$ cat src/rtl/lc3_ctrl_fsm.sv
`default_nettype none
// ============================================================================
//  Module   : lc3_ctrl_fsm
//  Brief    : LC-3 microsequencer (fetch, decode, ADD/AND/NOT/LEA/LD/LDR/
//             ST/STR/BR/JMP) with ready-handshake memory waits and an
//             optional memory timeout that halts the sequencer.
//  Revision : 1.0 - initial release
// ============================================================================
module lc3_ctrl_fsm #(
  parameter int WAIT_LIMIT = 0
) (
  input  logic       clk,
  input  logic       rst,
  input  logic       run,
  input  logic [3:0] ir_opcode,
  input  logic       ben,
  input  logic       mem_ready,
  output logic       ld_mar,
  output logic       ld_mdr,
  output logic       ld_ir,
  output logic       ld_pc,
  output logic       ld_reg,
  output logic       ld_cc,
  output logic       ld_ben,
  output logic       gate_pc,
  output logic       gate_mdr,
  output logic       gate_alu,
  output logic       gate_marmux,
  output logic       mem_en,
  output logic       mem_we,
  output logic [1:0] pcmux_sel,
  output logic       addr1mux_sel,
  output logic [1:0] addr2mux_sel,
  output logic [1:0] aluk,
  output logic [5:0] state,
  output logic       instr_done,
  output logic       halted,
  output logic       mem_err
);

  // State numbers follow the LC-3 microarchitecture numbering.
  localparam logic [5:0] c_S0   = 6'd0;
  localparam logic [5:0] c_S1   = 6'd1;
  localparam logic [5:0] c_S2   = 6'd2;
  localparam logic [5:0] c_S3   = 6'd3;
  localparam logic [5:0] c_S5   = 6'd5;
  localparam logic [5:0] c_S6   = 6'd6;
  localparam logic [5:0] c_S7   = 6'd7;
  localparam logic [5:0] c_S9   = 6'd9;
  localparam logic [5:0] c_S12  = 6'd12;
  localparam logic [5:0] c_S14  = 6'd14;
  localparam logic [5:0] c_S16  = 6'd16;
  localparam logic [5:0] c_S18  = 6'd18;
  localparam logic [5:0] c_S22  = 6'd22;
  localparam logic [5:0] c_S23  = 6'd23;
  localparam logic [5:0] c_S25  = 6'd25;
  localparam logic [5:0] c_S27  = 6'd27;
  localparam logic [5:0] c_S32  = 6'd32;
  localparam logic [5:0] c_S33  = 6'd33;
  localparam logic [5:0] c_S35  = 6'd35;
  localparam logic [5:0] c_HALT = 6'd63;

  localparam logic [15:0] c_WAIT_LIMIT = 16'(WAIT_LIMIT);
  localparam bit          c_TIMEOUT_EN = (WAIT_LIMIT > 0);

  logic [5:0]  state_q, state_d;
  logic [15:0] cnt_q, cnt_d;
  logic        err_q, err_d;
  logic        w_in_wait;
  logic        w_next_is_wait;

  assign w_in_wait      = (state_q == c_S33) || (state_q == c_S25) || (state_q == c_S16);
  assign w_next_is_wait = (state_d == c_S33) || (state_d == c_S25) || (state_d == c_S16);

  // Next-state, wait-counter and timeout-flag computation.
  always_comb begin
    state_d = state_q;
    cnt_d   = cnt_q;
    err_d   = err_q;
    case (state_q)
      c_S18: if (run) state_d = c_S33;
      c_S33: if (mem_ready) state_d = c_S35;
      c_S35: state_d = c_S32;
      c_S32: begin
        case (ir_opcode)
          4'b0001: state_d = c_S1;
          4'b0101: state_d = c_S5;
          4'b1001: state_d = c_S9;
          4'b1110: state_d = c_S14;
          4'b0010: state_d = c_S2;
          4'b0110: state_d = c_S6;
          4'b0011: state_d = c_S3;
          4'b0111: state_d = c_S7;
          4'b0000: state_d = c_S0;
          4'b1100: state_d = c_S12;
          default: state_d = c_HALT;
        endcase
      end
      c_S1, c_S5, c_S9, c_S14: state_d = c_S18;
      c_S2, c_S6:  state_d = c_S25;
      c_S25:       if (mem_ready) state_d = c_S27;
      c_S27:       state_d = c_S18;
      c_S3, c_S7:  state_d = c_S23;
      c_S23:       state_d = c_S16;
      c_S16:       if (mem_ready) state_d = c_S18;
      c_S0:        state_d = ben ? c_S22 : c_S18;
      c_S22, c_S12: state_d = c_S18;
      c_HALT:      state_d = c_HALT;
      default:     state_d = c_HALT;
    endcase

    // A stalled memory wait counts up; reaching the limit aborts to HALT.
    // mem_ready in the same cycle takes the normal path above instead.
    if (w_in_wait && !mem_ready) begin
      if (c_TIMEOUT_EN && ((cnt_q + 16'd1) == c_WAIT_LIMIT)) begin
        state_d = c_HALT;
        err_d   = 1'b1;
      end else begin
        cnt_d = cnt_q + 16'd1;
      end
    end

    // Each fresh entry into a wait state starts a new timeout window.
    if (w_next_is_wait && (state_d != state_q)) begin
      cnt_d = 16'd0;
    end
  end

  // State, counter and sticky error registers.
  always_ff @(posedge clk) begin
    if (rst) begin
      state_q <= c_S18;
      cnt_q   <= 16'd0;
      err_q   <= 1'b0;
    end else begin
      state_q <= state_d;
      cnt_q   <= cnt_d;
      err_q   <= err_d;
    end
  end

  // Datapath control decode from the current state.
  always_comb begin
    ld_mar       = 1'b0;
    ld_mdr       = 1'b0;
    ld_ir        = 1'b0;
    ld_pc        = 1'b0;
    ld_reg       = 1'b0;
    ld_cc        = 1'b0;
    ld_ben       = 1'b0;
    gate_pc      = 1'b0;
    gate_mdr     = 1'b0;
    gate_alu     = 1'b0;
    gate_marmux  = 1'b0;
    mem_en       = 1'b0;
    mem_we       = 1'b0;
    pcmux_sel    = 2'b00;
    addr1mux_sel = 1'b0;
    addr2mux_sel = 2'b00;
    aluk         = 2'b00;
    case (state_q)
      c_S18: if (run) begin
        gate_pc = 1'b1;
        ld_mar  = 1'b1;
        ld_pc   = 1'b1;
      end
      c_S33: begin
        mem_en = 1'b1;
        ld_mdr = mem_ready;
      end
      c_S35: begin
        gate_mdr = 1'b1;
        ld_ir    = 1'b1;
      end
      c_S32: ld_ben = 1'b1;
      c_S1, c_S5, c_S9: begin
        aluk     = (state_q == c_S1) ? 2'b00 : (state_q == c_S5) ? 2'b01 : 2'b10;
        gate_alu = 1'b1;
        ld_reg   = 1'b1;
        ld_cc    = 1'b1;
      end
      c_S14: begin
        addr2mux_sel = 2'b10;
        gate_marmux  = 1'b1;
        ld_reg       = 1'b1;
      end
      c_S2, c_S3: begin
        addr2mux_sel = 2'b10;
        gate_marmux  = 1'b1;
        ld_mar       = 1'b1;
      end
      c_S6, c_S7: begin
        addr1mux_sel = 1'b1;
        addr2mux_sel = 2'b01;
        gate_marmux  = 1'b1;
        ld_mar       = 1'b1;
      end
      c_S25: begin
        mem_en = 1'b1;
        ld_mdr = mem_ready;
      end
      c_S27: begin
        gate_mdr = 1'b1;
        ld_reg   = 1'b1;
        ld_cc    = 1'b1;
      end
      c_S23: begin
        aluk     = 2'b11;
        gate_alu = 1'b1;
        ld_mdr   = 1'b1;
      end
      c_S16: begin
        mem_en = 1'b1;
        mem_we = 1'b1;
      end
      c_S22: begin
        addr2mux_sel = 2'b10;
        pcmux_sel    = 2'b10;
        ld_pc        = 1'b1;
      end
      c_S12: begin
        addr1mux_sel = 1'b1;
        pcmux_sel    = 2'b10;
        ld_pc        = 1'b1;
      end
      default: ;
    endcase
  end

  assign state      = state_q;
  assign halted     = (state_q == c_HALT);
  assign mem_err    = err_q;
  assign instr_done = (state_q != c_S18) && (state_d == c_S18);

endmodule
`default_nettype wire

$ cat config.mk
export PLATFORM = asap7
export DESIGN_NAME = lc3_ctrl_fsm
export DESIGN_NICKNAME = d
export VERILOG_FILES = /design/src/rtl/lc3_ctrl_fsm.sv
export SDC_FILE = /design/constraint.sdc
export NUM_CORES = 1
export LEC_CHECK = 0
export ABC_AREA = 1
export BUFFER_PORTS_ARGS = -buffer_cell BUFx2_ASAP7_75t_R
export CAP_MARGIN = 20
export CORE_MARGIN = 3
export CORE_UTILIZATION = 57
export CORNER = BC
export DETAILED_ROUTE_END_ITERATION = 10
export GPL_TIMING_DRIVEN = 0
export PLACE_DENSITY = 0.87
export SLEW_MARGIN = 20
export SYNTH_ARGS = -nofsm -noshare
export SYNTH_HDL_FRONTEND = slang
export SYNTH_SLANG_ARGS = --single-unit
export TNS_END_PERCENT = 100
$ cat constraint.sdc
# times in ps, capacitances in fF
create_clock -name clk -period 725 [get_ports clk]
set_clock_uncertainty 20 [all_clocks]
set_input_delay 217.5 -clock clk [delete_from_list [all_inputs] [get_ports clk]]
set_output_delay 217.5 -clock clk [all_outputs]
set_load 10 [all_outputs]
==> flow_metrics.py, run 1 <==
metrics = {
    "status": {
        "outcome": "complete, no violations",
    },
    "route": {
        "drt.antenna.violating_nets": 0,
        "vias_per_cell": 5.829,
        "drt_iter0_drc": 5,
        "drcViolationCount": 0,
        "first_pass_iters": 2,
        "wl_m4_um": 56,
        "wl_m3_um": 192,
        "wl_m2_um": 129,
        "via_count": 1294,
        "routedWlPerCell_um": 1.806,
        "drt-total-wl_um": 401,
    },
    "cells_and_area": {
        "largest_reg_flops": 6,
        "antennaDiodeCount": 0,
        "num-fill-cells": 154,
        "fin_nets": 197,
        "multi_input_area_um2": 11.87,
        "layout.area.seq_um2": 1.750,
        "fin_cells": 222,
        "drive_above_1_share_pct": 41.40,
        "syn2layout_area_growth_pct": 23.75,
    },
    "sta": {
        "tightest_slew_ps": 63.35,
        "rsz0062_at_grt": "false",
        "timing.final.crit_period_ps": 581.2,
        "fmax_mhz": 1721,
        "maxSlewViolCount": 0,
        "finalSetupTns_ps": 0,
        "setup_viol": 0,
        "finalCritPeriodShare_pct": 80.17,
        "slew_headroom_pct": 80.20,
        "hold_viol_final": 0,
    },
    "logic_synthesis": {
        "yosysTopAreaCell": "NAND2x1",
        "synth.top_cell.area_share_pct": 12.60,
        "yosysSeqAreaShare_pct": 10.96,
        "yosysWarnings": 1,
        "yosysMostFrequentCell": "NAND2x1",
        "yosysUniqueCellTypes": 27,
        "synth_seq_cells": 6,
        "netlist_top_cells_area": "NAND2x1, NOR2x1, DFFHQNx1",
        "avgSynthCellArea_um2": 0.1079,
        "syn_area_um2": 15.97,
        "synth_ff_type": "DFFHQNx1",
        "yosys-top-cells-count": "NAND2x1, NOR2x1, INVx1, AO21x1",
        "netlist_instances": 148,
        "ys_async_sr_fraction_pct": 0,
    },
    "global_route": {
        "grt-busiest-layer": "M3",
        "gr-usage-m3_pct": 7.864,
        "grt_pass1_vias": 1276,
        "grt_overflow_total": 0,
        "grt_max_degree": 8,
        "grtUsagem4_pct": 2.778,
        "grt_util_m2_pct": 6.943,
        "grt_use_total_pct": 3.860,
        "grt_pass1_wl_um": 624,
    },
    "power_and_ir_drop": {
        "power.share.sequential_pct": 12.7,
        "p_leak_nw": 13.11,
        "swShare_pct": 64.81,
        "clkPwrFrac_pct": 4.3,
        "p_int_w": 0.00008409,
        "combinationalPowerShare_pct": 83.1,
        "vdd_drop_max_mv": 6.323,
        "p_sw_w": 0.0001549,
        "power_density_nw_per_um2": 12100,
    },
    "clock_network": {
        "path_clk_slew_ps": 10,
        "cts_root_buf": "BUFx2",
        "worstSkewPairLatency_ps": 27,
        "postCtsSetupRepairBufs": 0,
        "htreeDepth": 1,
        "hold_buffers": 0,
        "clock_sinks": 6,
        "clockBufferDepth": 2,
        "numCtsBuffers": 3,
        "cts_tree": "done",
        "cts_resized": 0,
    },
    "worst_setup_path": {
        "crit_required_ps": 488,
        "cp-end-kind": "output port",
        "worstPathArrival_ps": 344,
        "critPathKind": "in -> out",
        "reg2reg_depth": 7,
        "start_kind": "primary input",
        "worstPathMaxFanout": 4,
    },
    "placement": {
        "dpl.hpwl_um": 377,
        "place_inst": 219,
        "gp_congestion": 0.4855,
        "io_buffers": 34,
    },
    "floorplan": {
        "die_w_um": 11.29,
        "io_pins": 38,
        "initial_core_util_pct": 62.71,
        "dieArea_um2": 127.5,
        "die_h_um": 11.29,
        "rows": 18,
        "design.core.area_um2": 25.46,
    },
    "hold_path": {
        "hp-class": "reg -> reg",
        "whs_path_depth": 4,
    },
    "job": {
        "cap_violations": 0,
    },
}
## layout by cell type (no fill, tap or decap), drive strengths merged, types with 4 or more instances in the layout
cell type  count
AND3           7
AO21          10
BUF           45
DFFHQN         6
NAND2         31
INV           24
OAI21          6
AND2           4
NOR2          30
NAND3          7
AOI21          6
## per-stage QoR
| step | util [%] | cell area (µm²) | power [W] | hold WS, ps | setup WS [ps] |
|---|---|---|---|---|---|
| after floorplan | - | 16.01 | 0.0002001 | 41.93 | 173.3 |
| after global placement | 76.75 | 19.54 | 0.0002279 | 43.19 | 146.9 |
| after detailed placement | 76.75 | 19.54 | 0.0002305 | 44.09 | 144.0 |
| after CTS | 77.61 | 19.76 | 0.0002404 | 43.38 | 143.8 |
| after global routing | 77.61 | 19.76 | 0.0002465 | 45.42 | 139.4 |
| final | 77.61 | 19.76 | 0.0002390 | 43.73 | 143.8 |
## layout make-up
| cell class | instances | share of cell area, % |
|---|---|---|
| plain buffers | 8 | 4.649 |
| clock buffers | 3 | 1.107 |
| inverters | 24 | 7.011 |
| multi-input cells | 109 | 60.07 |
| flip-flops and latches | 6 | 8.856 |
| well taps | 36 | 5.314 |
| tie cells | 2 | 0.4428 |
| repair buffers | 34 | 12.55 |
## critical path, stage by stage
cell and delay, ps:
BUFx2 14, INVx1 12, AO21x1 19, NAND2x1 9
AOI211x1 24, OAI21x1 11, NOR2x1 8, BUFx2 25
## kinds of logic after synthesis
kind of cell / count (synthesis) / share of synthesized area, %
buffers and inverters: 32 / 14.43
AND/OR/NAND/NOR: 83 / 56.80
flip-flops: 6 / 10.96
AO/OA/AOI/OAI: 26 / 17.53
other: 1 / 0.2740
## power by group through the flow
| stage | Sequential, W | Combinational (W) | Clock [W] |
|---|---|---|---|
| floorplan | 0.0000300 | 0.000170 | 0 |
| global placement | 0.0000304 | 0.000197 | 0 |
| detailed placement | 0.0000307 | 0.000200 | 0 |
| CTS | 0.0000303 | 0.000200 | 0.0000102 |
| global route | 0.0000306 | 0.000205 | 0.0000107 |
| finish | 0.0000303 | 0.000199 | 0.0000102 |
## worst paths after layout
kind / start / endpoint / slack, ps
worst max-delay path: ir_opcode[3] / instr_done / 144
worst min-delay path: state[0] / state[5] / 44
worst max register to register: state[5] / state[2] / 504
worst min register to register: state[0] / state[5] / 44
## layer usage
layer,vias up,share of wire [%]
M1,532,-
M2,667,32
M3,72,48
M4,23,14
M5,0,5.7
M6,0,0
M7,-,0
(Power assumes the default switching activity.)
==> inputs of run 2 (changes only) <==
--- a/config.mk
+++ b/config.mk
@@ -9,11 +9,11 @@
 export BUFFER_PORTS_ARGS = -buffer_cell BUFx2_ASAP7_75t_R
 export CAP_MARGIN = 20
 export CORE_MARGIN = 3
-export CORE_UTILIZATION = 57
+export CORE_UTILIZATION = 53
 export CORNER = BC
 export DETAILED_ROUTE_END_ITERATION = 10
 export GPL_TIMING_DRIVEN = 0
-export PLACE_DENSITY = 0.87
+export PLACE_DENSITY = 0.82
 export SLEW_MARGIN = 20
 export SYNTH_ARGS = -nofsm -noshare
 export SYNTH_HDL_FRONTEND = slang
==> constraint.sdc (replaced) <==
# times in ps, capacitances in fF
create_clock -name clk -period 570 [get_ports clk]
set_clock_uncertainty 20 [all_clocks]
set_input_delay 171 -clock clk [delete_from_list [all_inputs] [get_ports clk]]
set_output_delay 171 -clock clk [all_outputs]
set_load 10 [all_outputs]
==> run 2 against run 1 <==
  * Combinational power increased by 27%
  * Highest routed layer unchanged
  * Worst setup slack got worse by 61 ps
  * Final cell count increased by 0.90%
  * Die area increased by 3.5%
==> flow_metrics.py, run 2 (synthesis gave the netlist of run 1 again) <==
metrics = {
    "worst_setup_path": {
        "cp-end-kind": "output port",
        "crit_required_ps": 379,
        "crit_top_cell": "BUFx2",
        "worstPathBufferInverterCount": 3,
        "start_kind": "primary input",
        "path_delay_family": "compound AO/OA/AOI/OAI gates",
        "crit_slowest_cell": "BUFx2",
        "worstPathArrival_ps": 296,
        "worstPathMaxFanout": 4,
        "slowest_delay_ps": 25,
        "critPathKind": "in -> out",
        "crit_chain": "BUFx2 > INVx1 > AO21x1 > NAND2x1 > AOI211x1 > OAI21x1 > NOR2x1 > BUFx2",
    },
    "power_and_ir_drop": {
        "vdd_drop_max_mv": 7.329,
        "p_leak_nw": 13.11,
        "power_density_nw_per_um2": 15300,
    },
    "cells_and_area": {
        "fin_cells": 224,
        "antennaDiodeCount": 0,
        "layout.area.seq_um2": 1.750,
        "multi_input_area_um2": 11.87,
        "drive_above_1_share_pct": 41.40,
        "num-fill-cells": 167,
        "final_cell_mix": "BUFx2, NAND2x1, NOR2x1",
        "largest_reg_flops": 6,
        "syn2layout_area_growth_pct": 24.11,
        "final_common_cell": "BUFx2",
        "fin_nets": 197,
    },
    "clock_network": {
        "htreeDepth": 1,
        "cts_root_buf": "BUFx2",
        "clockBufferDepth": 2,
        "worstSkewPairLatency_ps": 26,
        "hold_buffers": 0,
        "path_clk_slew_ps": 9,
        "cts_tree": "done",
        "postCtsSetupRepairBufs": 0,
        "clock_sinks": 6,
        "numCtsBuffers": 3,
        "cts_resized": 0,
    },
    "global_route": {
        "grt_overflow_total": 0,
        "grt_use_total_pct": 3.654,
        "grt_pass1_wl_um": 636,
        "grt_pass1_vias": 1225,
        "grtUsagem4_pct": 2.171,
        "gr-usage-m3_pct": 6.876,
        "grt_max_degree": 8,
        "grt-busiest-layer": "M2",
        "grt_util_m2_pct": 7.614,
    },
    "sta": {
        "tightest_slew_ps": 64.84,
        "hold_viol_final": 0,
        "finalSetupTns_ps": 0,
        "fmax_mhz": 2053,
        "rsz0062_at_grt": "false",
        "timing.final.crit_period_ps": 487.1,
        "maxSlewViolCount": 0,
        "finalCritPeriodShare_pct": 85.46,
        "setup_viol": 0,
        "slew_headroom_pct": 79.74,
    },
    "route": {
        "drcViolationCount": 0,
        "drt-total-wl_um": 399,
        "via_count": 1300,
        "first_pass_iters": 2,
        "routedWlPerCell_um": 1.781,
        "drt.antenna.violating_nets": 0,
        "drt_iter0_drc": 3,
        "vias_per_cell": 5.804,
    },
    "placement": {
        "place_inst": 221,
        "dpl.hpwl_um": 372.3,
        "io_buffers": 34,
        "gp_congestion": 0.4833,
    },
    "floorplan": {
        "die_w_um": 11.49,
        "io_pins": 38,
        "design.core.area_um2": 27.98,
        "initial_core_util_pct": 57.06,
        "rows": 19,
        "dieArea_um2": 132.0,
        "die_h_um": 11.49,
    },
    "status": {
        "outcome": "complete, no violations",
    },
    "hold_path": {
        "hp-class": "reg -> reg",
    },
    "job": {
        "cap_violations": 0,
    },
}
run 2: per-layer routing:
layer  vias to the layer above  wire [µm]
M6                           0          0
M7                           -          0
M3                          73        184
M5                           0         24
M2                         674        143
M4                          21         46
M1                         532          -
run 2: final timing paths:
kind | cells after the start | endpoint | startpoint | slack, ps
max | 8 | instr_done | ir_opcode[3] | 83
min | 4 | state[5] | state[0] | 43
max reg2reg | 7 | state[2] | state[5] | 348
min reg2reg | 4 | state[5] | state[0] | 43
run 2: power by group:
group / switching (W) / internal, W / leakage [nW] / total (W)
Combinational: 0.000181 / 0.0000711 / 12.1 / 0.000252
Clock: 0.00000535 / 0.00000697 / 0.130 / 0.0000123
Sequential: 0.00000947 / 0.0000290 / 0.886 / 0.0000385
Total: 0.000196 / 0.000107 / 13.1 / 0.000303
run 2: layout make-up:
type / count / area share [%]
buffer: 8 / 4.636
inverter: 24 / 6.990
tap: 38 / 5.592
tie: 2 / 0.4415
sequential: 6 / 8.830
clock buffer: 3 / 1.104
timing repair buffer: 34 / 12.51
multi-input combinational: 109 / 59.90
run 2: stage by stage:
step	hold WS, ps	setup WS (ps)	cell area, µm²	power (W)	util, %
final	43.33	82.90	19.81	0.0003032	70.82
after global routing	47.11	78.43	19.81	0.0003144	70.82
after CTS	43.48	82.83	19.81	0.0003053	70.82
after detailed placement	44.27	82.84	19.60	0.0002930	70.04
after global placement	43.36	83.95	19.60	0.0002902	70.04
after floorplan	41.93	111.3	16.01	0.0002546	-
run 2: worst reg2reg max path: stages (launching register included):
cell and delay, ps:
DFFHQNx1 59, NAND2x2 33, NOR2x2 18, NAND2x2 20, NAND2x1 13, NOR3x1 20, NAND2x2 15, AOI21x1 13
==> inputs of run 3 (changes only) <==
--- a/config.mk
+++ b/config.mk
@@ -5,15 +5,13 @@
 export SDC_FILE = /design/constraint.sdc
 export NUM_CORES = 1
 export LEC_CHECK = 0
-export ABC_AREA = 1
 export BUFFER_PORTS_ARGS = -buffer_cell BUFx2_ASAP7_75t_R
-export CAP_MARGIN = 20
 export CORE_MARGIN = 3
-export CORE_UTILIZATION = 53
+export CORE_UTILIZATION = 51
 export CORNER = BC
 export DETAILED_ROUTE_END_ITERATION = 10
 export GPL_TIMING_DRIVEN = 0
-export PLACE_DENSITY = 0.82
+export PLACE_DENSITY = 0.81
 export SLEW_MARGIN = 20
 export SYNTH_ARGS = -nofsm -noshare
 export SYNTH_HDL_FRONTEND = slang
==> constraint.sdc (replaced) <==
# times in ps, capacitances in fF
create_clock -name clk -period 570 [get_ports clk]
set_clock_uncertainty 20 [all_clocks]
set_input_delay 28.5 -clock clk [delete_from_list [all_inputs] [get_ports clk]]
set_output_delay 28.5 -clock clk [all_outputs]
set_load 10 [all_outputs]
==> run 3 against run 2 <==
  * Final cell count is 4.9% lower
  * Synthesized area is 10% lower
  * Critical path type is now reg -> out
  * Sequential power is 8.3% lower
  * Highest routed layer unchanged
  * Maximum frequency is 71% higher
  * Critical path depth is 1 lower
==> flow_metrics.py, run 3 <==
metrics = {
    "clock_network": {
        "htreeDepth": 1,
        "worstSkewPairLatency_ps": 26,
        "cts_tree": "done",
        "numCtsBuffers": 3,
        "cts_root_buf": "BUFx2",
        "clock_sinks": 6,
        "hold_buffers": 1,
        "cts_resized": 0,
        "clockBufferDepth": 2,
        "path_clk_slew_ps": 9,
        "postCtsSetupRepairBufs": 0,
    },
    "floorplan": {
        "die_h_um": 11.30,
        "initial_core_util_pct": 56.36,
        "design.core.area_um2": 25.46,
        "io_pins": 38,
        "die_w_um": 11.30,
        "rows": 18,
        "dieArea_um2": 127.8,
    },
    "global_route": {
        "grt_pass1_vias": 1409,
        "grt_max_degree": 11,
        "grt_overflow_total": 0,
        "grt_use_total_pct": 4.240,
        "grt-busiest-layer": "M2",
        "gr-usage-m3_pct": 7.407,
        "grt_pass1_wl_um": 698,
        "grtUsagem4_pct": 3.257,
        "grt_util_m2_pct": 8.497,
    },
    "logic_synthesis": {
        "ys_async_sr_fraction_pct": 0,
        "synth_seq_cells": 6,
        "yosysMostFrequentCell": "AND2x2",
        "synth_ff_type": "DFFHQNx1",
        "yosysSeqAreaShare_pct": 12.20,
        "syn_area_um2": 14.35,
        "avgSynthCellArea_um2": 0.1032,
        "netlist_top_cells_area": "DFFHQNx1, OA21x2, AND2x2",
        "yosysUniqueCellTypes": 28,
        "netlist_instances": 139,
        "yosysTopAreaCell": "DFFHQNx1",
        "synth.top_cell.area_share_pct": 12.20,
        "yosys-top-cells-count": "AND2x2, INVx1, OA21x2, BUFx2, AO21x1",
        "yosysWarnings": 1,
    },
    "placement": {
        "gp_congestion": 0.5323,
        "dpl.hpwl_um": 376.1,
        "dp_slack_ps": 315.5,
        "io_buffers": 33,
    },
    "hold_path": {
        "hp-class": "in -> reg",
    },
    "worst_setup_path": {
        "crit_top_cell": "BUFx2",
        "crit_required_ps": 522,
        "crit_chain": "BUFx2 > AND3x1 > OA21x2 > AO31x2 > OA211x2 > AND2x2 > BUFx2",
        "cp-endpoint": "instr_done",
        "worstPathArrival_ps": 236,
        "rr_startpoint": "state[3]",
        "crit_start": "state[3]",
        "slowest_delay_ps": 51,
        "cp-end-kind": "output port",
        "start_kind": "flip-flop",
        "worstPathMaxFanout": 10,
        "crit_slowest_cell": "DFFHQNx1",
        "reg2reg_depth": 7,
        "reg2reg_to": "state[1]",
        "rrSetupSlack_ps": 357,
        "critPathKind": "reg -> out",
    },
    "sta": {
        "setup_viol": 0,
        "fin_ws_ps": 285.9,
        "fmax_mhz": 3520,
        "rsz0062_at_grt": "false",
        "maxSlewViolCount": 0,
        "finalSetupTns_ps": 0,
        "tightest_slew_ps": 48.31,
        "finalCritPeriodShare_pct": 49.84,
        "slew_headroom_pct": 84.90,
        "hold_viol_final": 0,
        "timing.final.crit_period_ps": 284.1,
    },
    "route": {
        "via_count": 1470,
        "drt-total-wl_um": 462,
        "routedWlPerCell_um": 2.169,
        "drt_iter0_drc": 54,
        "drt.antenna.violating_nets": 0,
        "drcViolationCount": 0,
        "vias_per_cell": 6.901,
        "first_pass_iters": 3,
    },
    "cells_and_area": {
        "final_cell_mix": "BUFx2, AND2x2, INVx1, OA21x2, AO21x1",
        "antennaDiodeCount": 0,
        "drive_above_1_share_pct": 59.32,
        "utilization_pct": 71.25,
        "largest_reg_flops": 6,
        "final_common_cell": "BUFx2",
        "syn2layout_area_growth_pct": 26.42,
        "fin_nets": 188,
    },
    "status": {
        "outcome": "complete, no violations",
    },
    "power_and_ir_drop": {
        "vdd_drop_max_mv": 7.644,
        "finalPower_w": 0.0003034,
        "power_density_nw_per_um2": 16730,
        "p_leak_nw": 12.65,
    },
    "job": {
        "cap_violations": 0,
    },
}
==> run 3: worst min path at each step <==
stage / from / to / slack [ps] / depth (start not counted)
2_1_floorplan: rst / state[2] / 5 / 1
3_3_place_gp: rst / state[2] / 21 / 2
3_5_place_dp: rst / state[2] / 22 / 2
4_1_cts: rst / state[2] / 5 / 3
5_1_grt: rst / state[2] / 6 / 3
6_report: rst / state[2] / 5 / 3
==> run 3: stage by stage <==
step | cell area (µm²) | hold WS (ps) | cells
2_1_floorplan | 14.39 | 4.872 | 140
3_3_place_gp | 17.85 | 20.96 | 209
3_5_place_dp | 17.85 | 21.82 | 209
4_1_cts | 18.14 | 4.927 | 213
5_1_grt | 18.14 | 6.460 | 213
6_report | 18.14 | 5.021 | 213
==> run 3: worst max-delay path, delay by kind of cell (launching register included) <==
family | cells | cell delay (ps)
AND/OR/NAND/NOR | 2 | 41
buffers and inverters | 2 | 55
AO/OA/AOI/OAI | 3 | 59
flip-flops | 1 | 51
==> run 3: cell type report <==
class                      count  area [µm²]
timing repair buffer          34       2.479
inverter                      15      0.6707
sequential                     6       1.750
buffer                        17       1.356
clock buffer                   3      0.2187
tap                           36       1.050
fill                         153       7.319
multi-input combinational    100       10.53
tie                            2     0.08748
==> run 3: routing by layer <==
layer | up-vias | wire (µm)
M1 | 572 | -
M2 | 764 | 144
M3 | 115 | 202
M4 | 19 | 91
M5 | 0 | 23
M6 | 0 | 0
M7 | - | 0
==> run 3: cells by family after synthesis <==
family / synth area share [%]
buffers and inverters: 14.13
xor gates and xnor gates: 2.236
and+or+nand+nor: 34.76
AOI/OAI and AO/OA: 36.38
other: 0.3049
DFF: 12.20
==> run 3: report_power, final <==
part	total [W]	switching, W	internal [W]
Sequential	0.0000353	0.00000660	0.0000287
Clock	0.0000125	0.00000551	0.00000698
Combinational	0.000256	0.000162	0.0000938
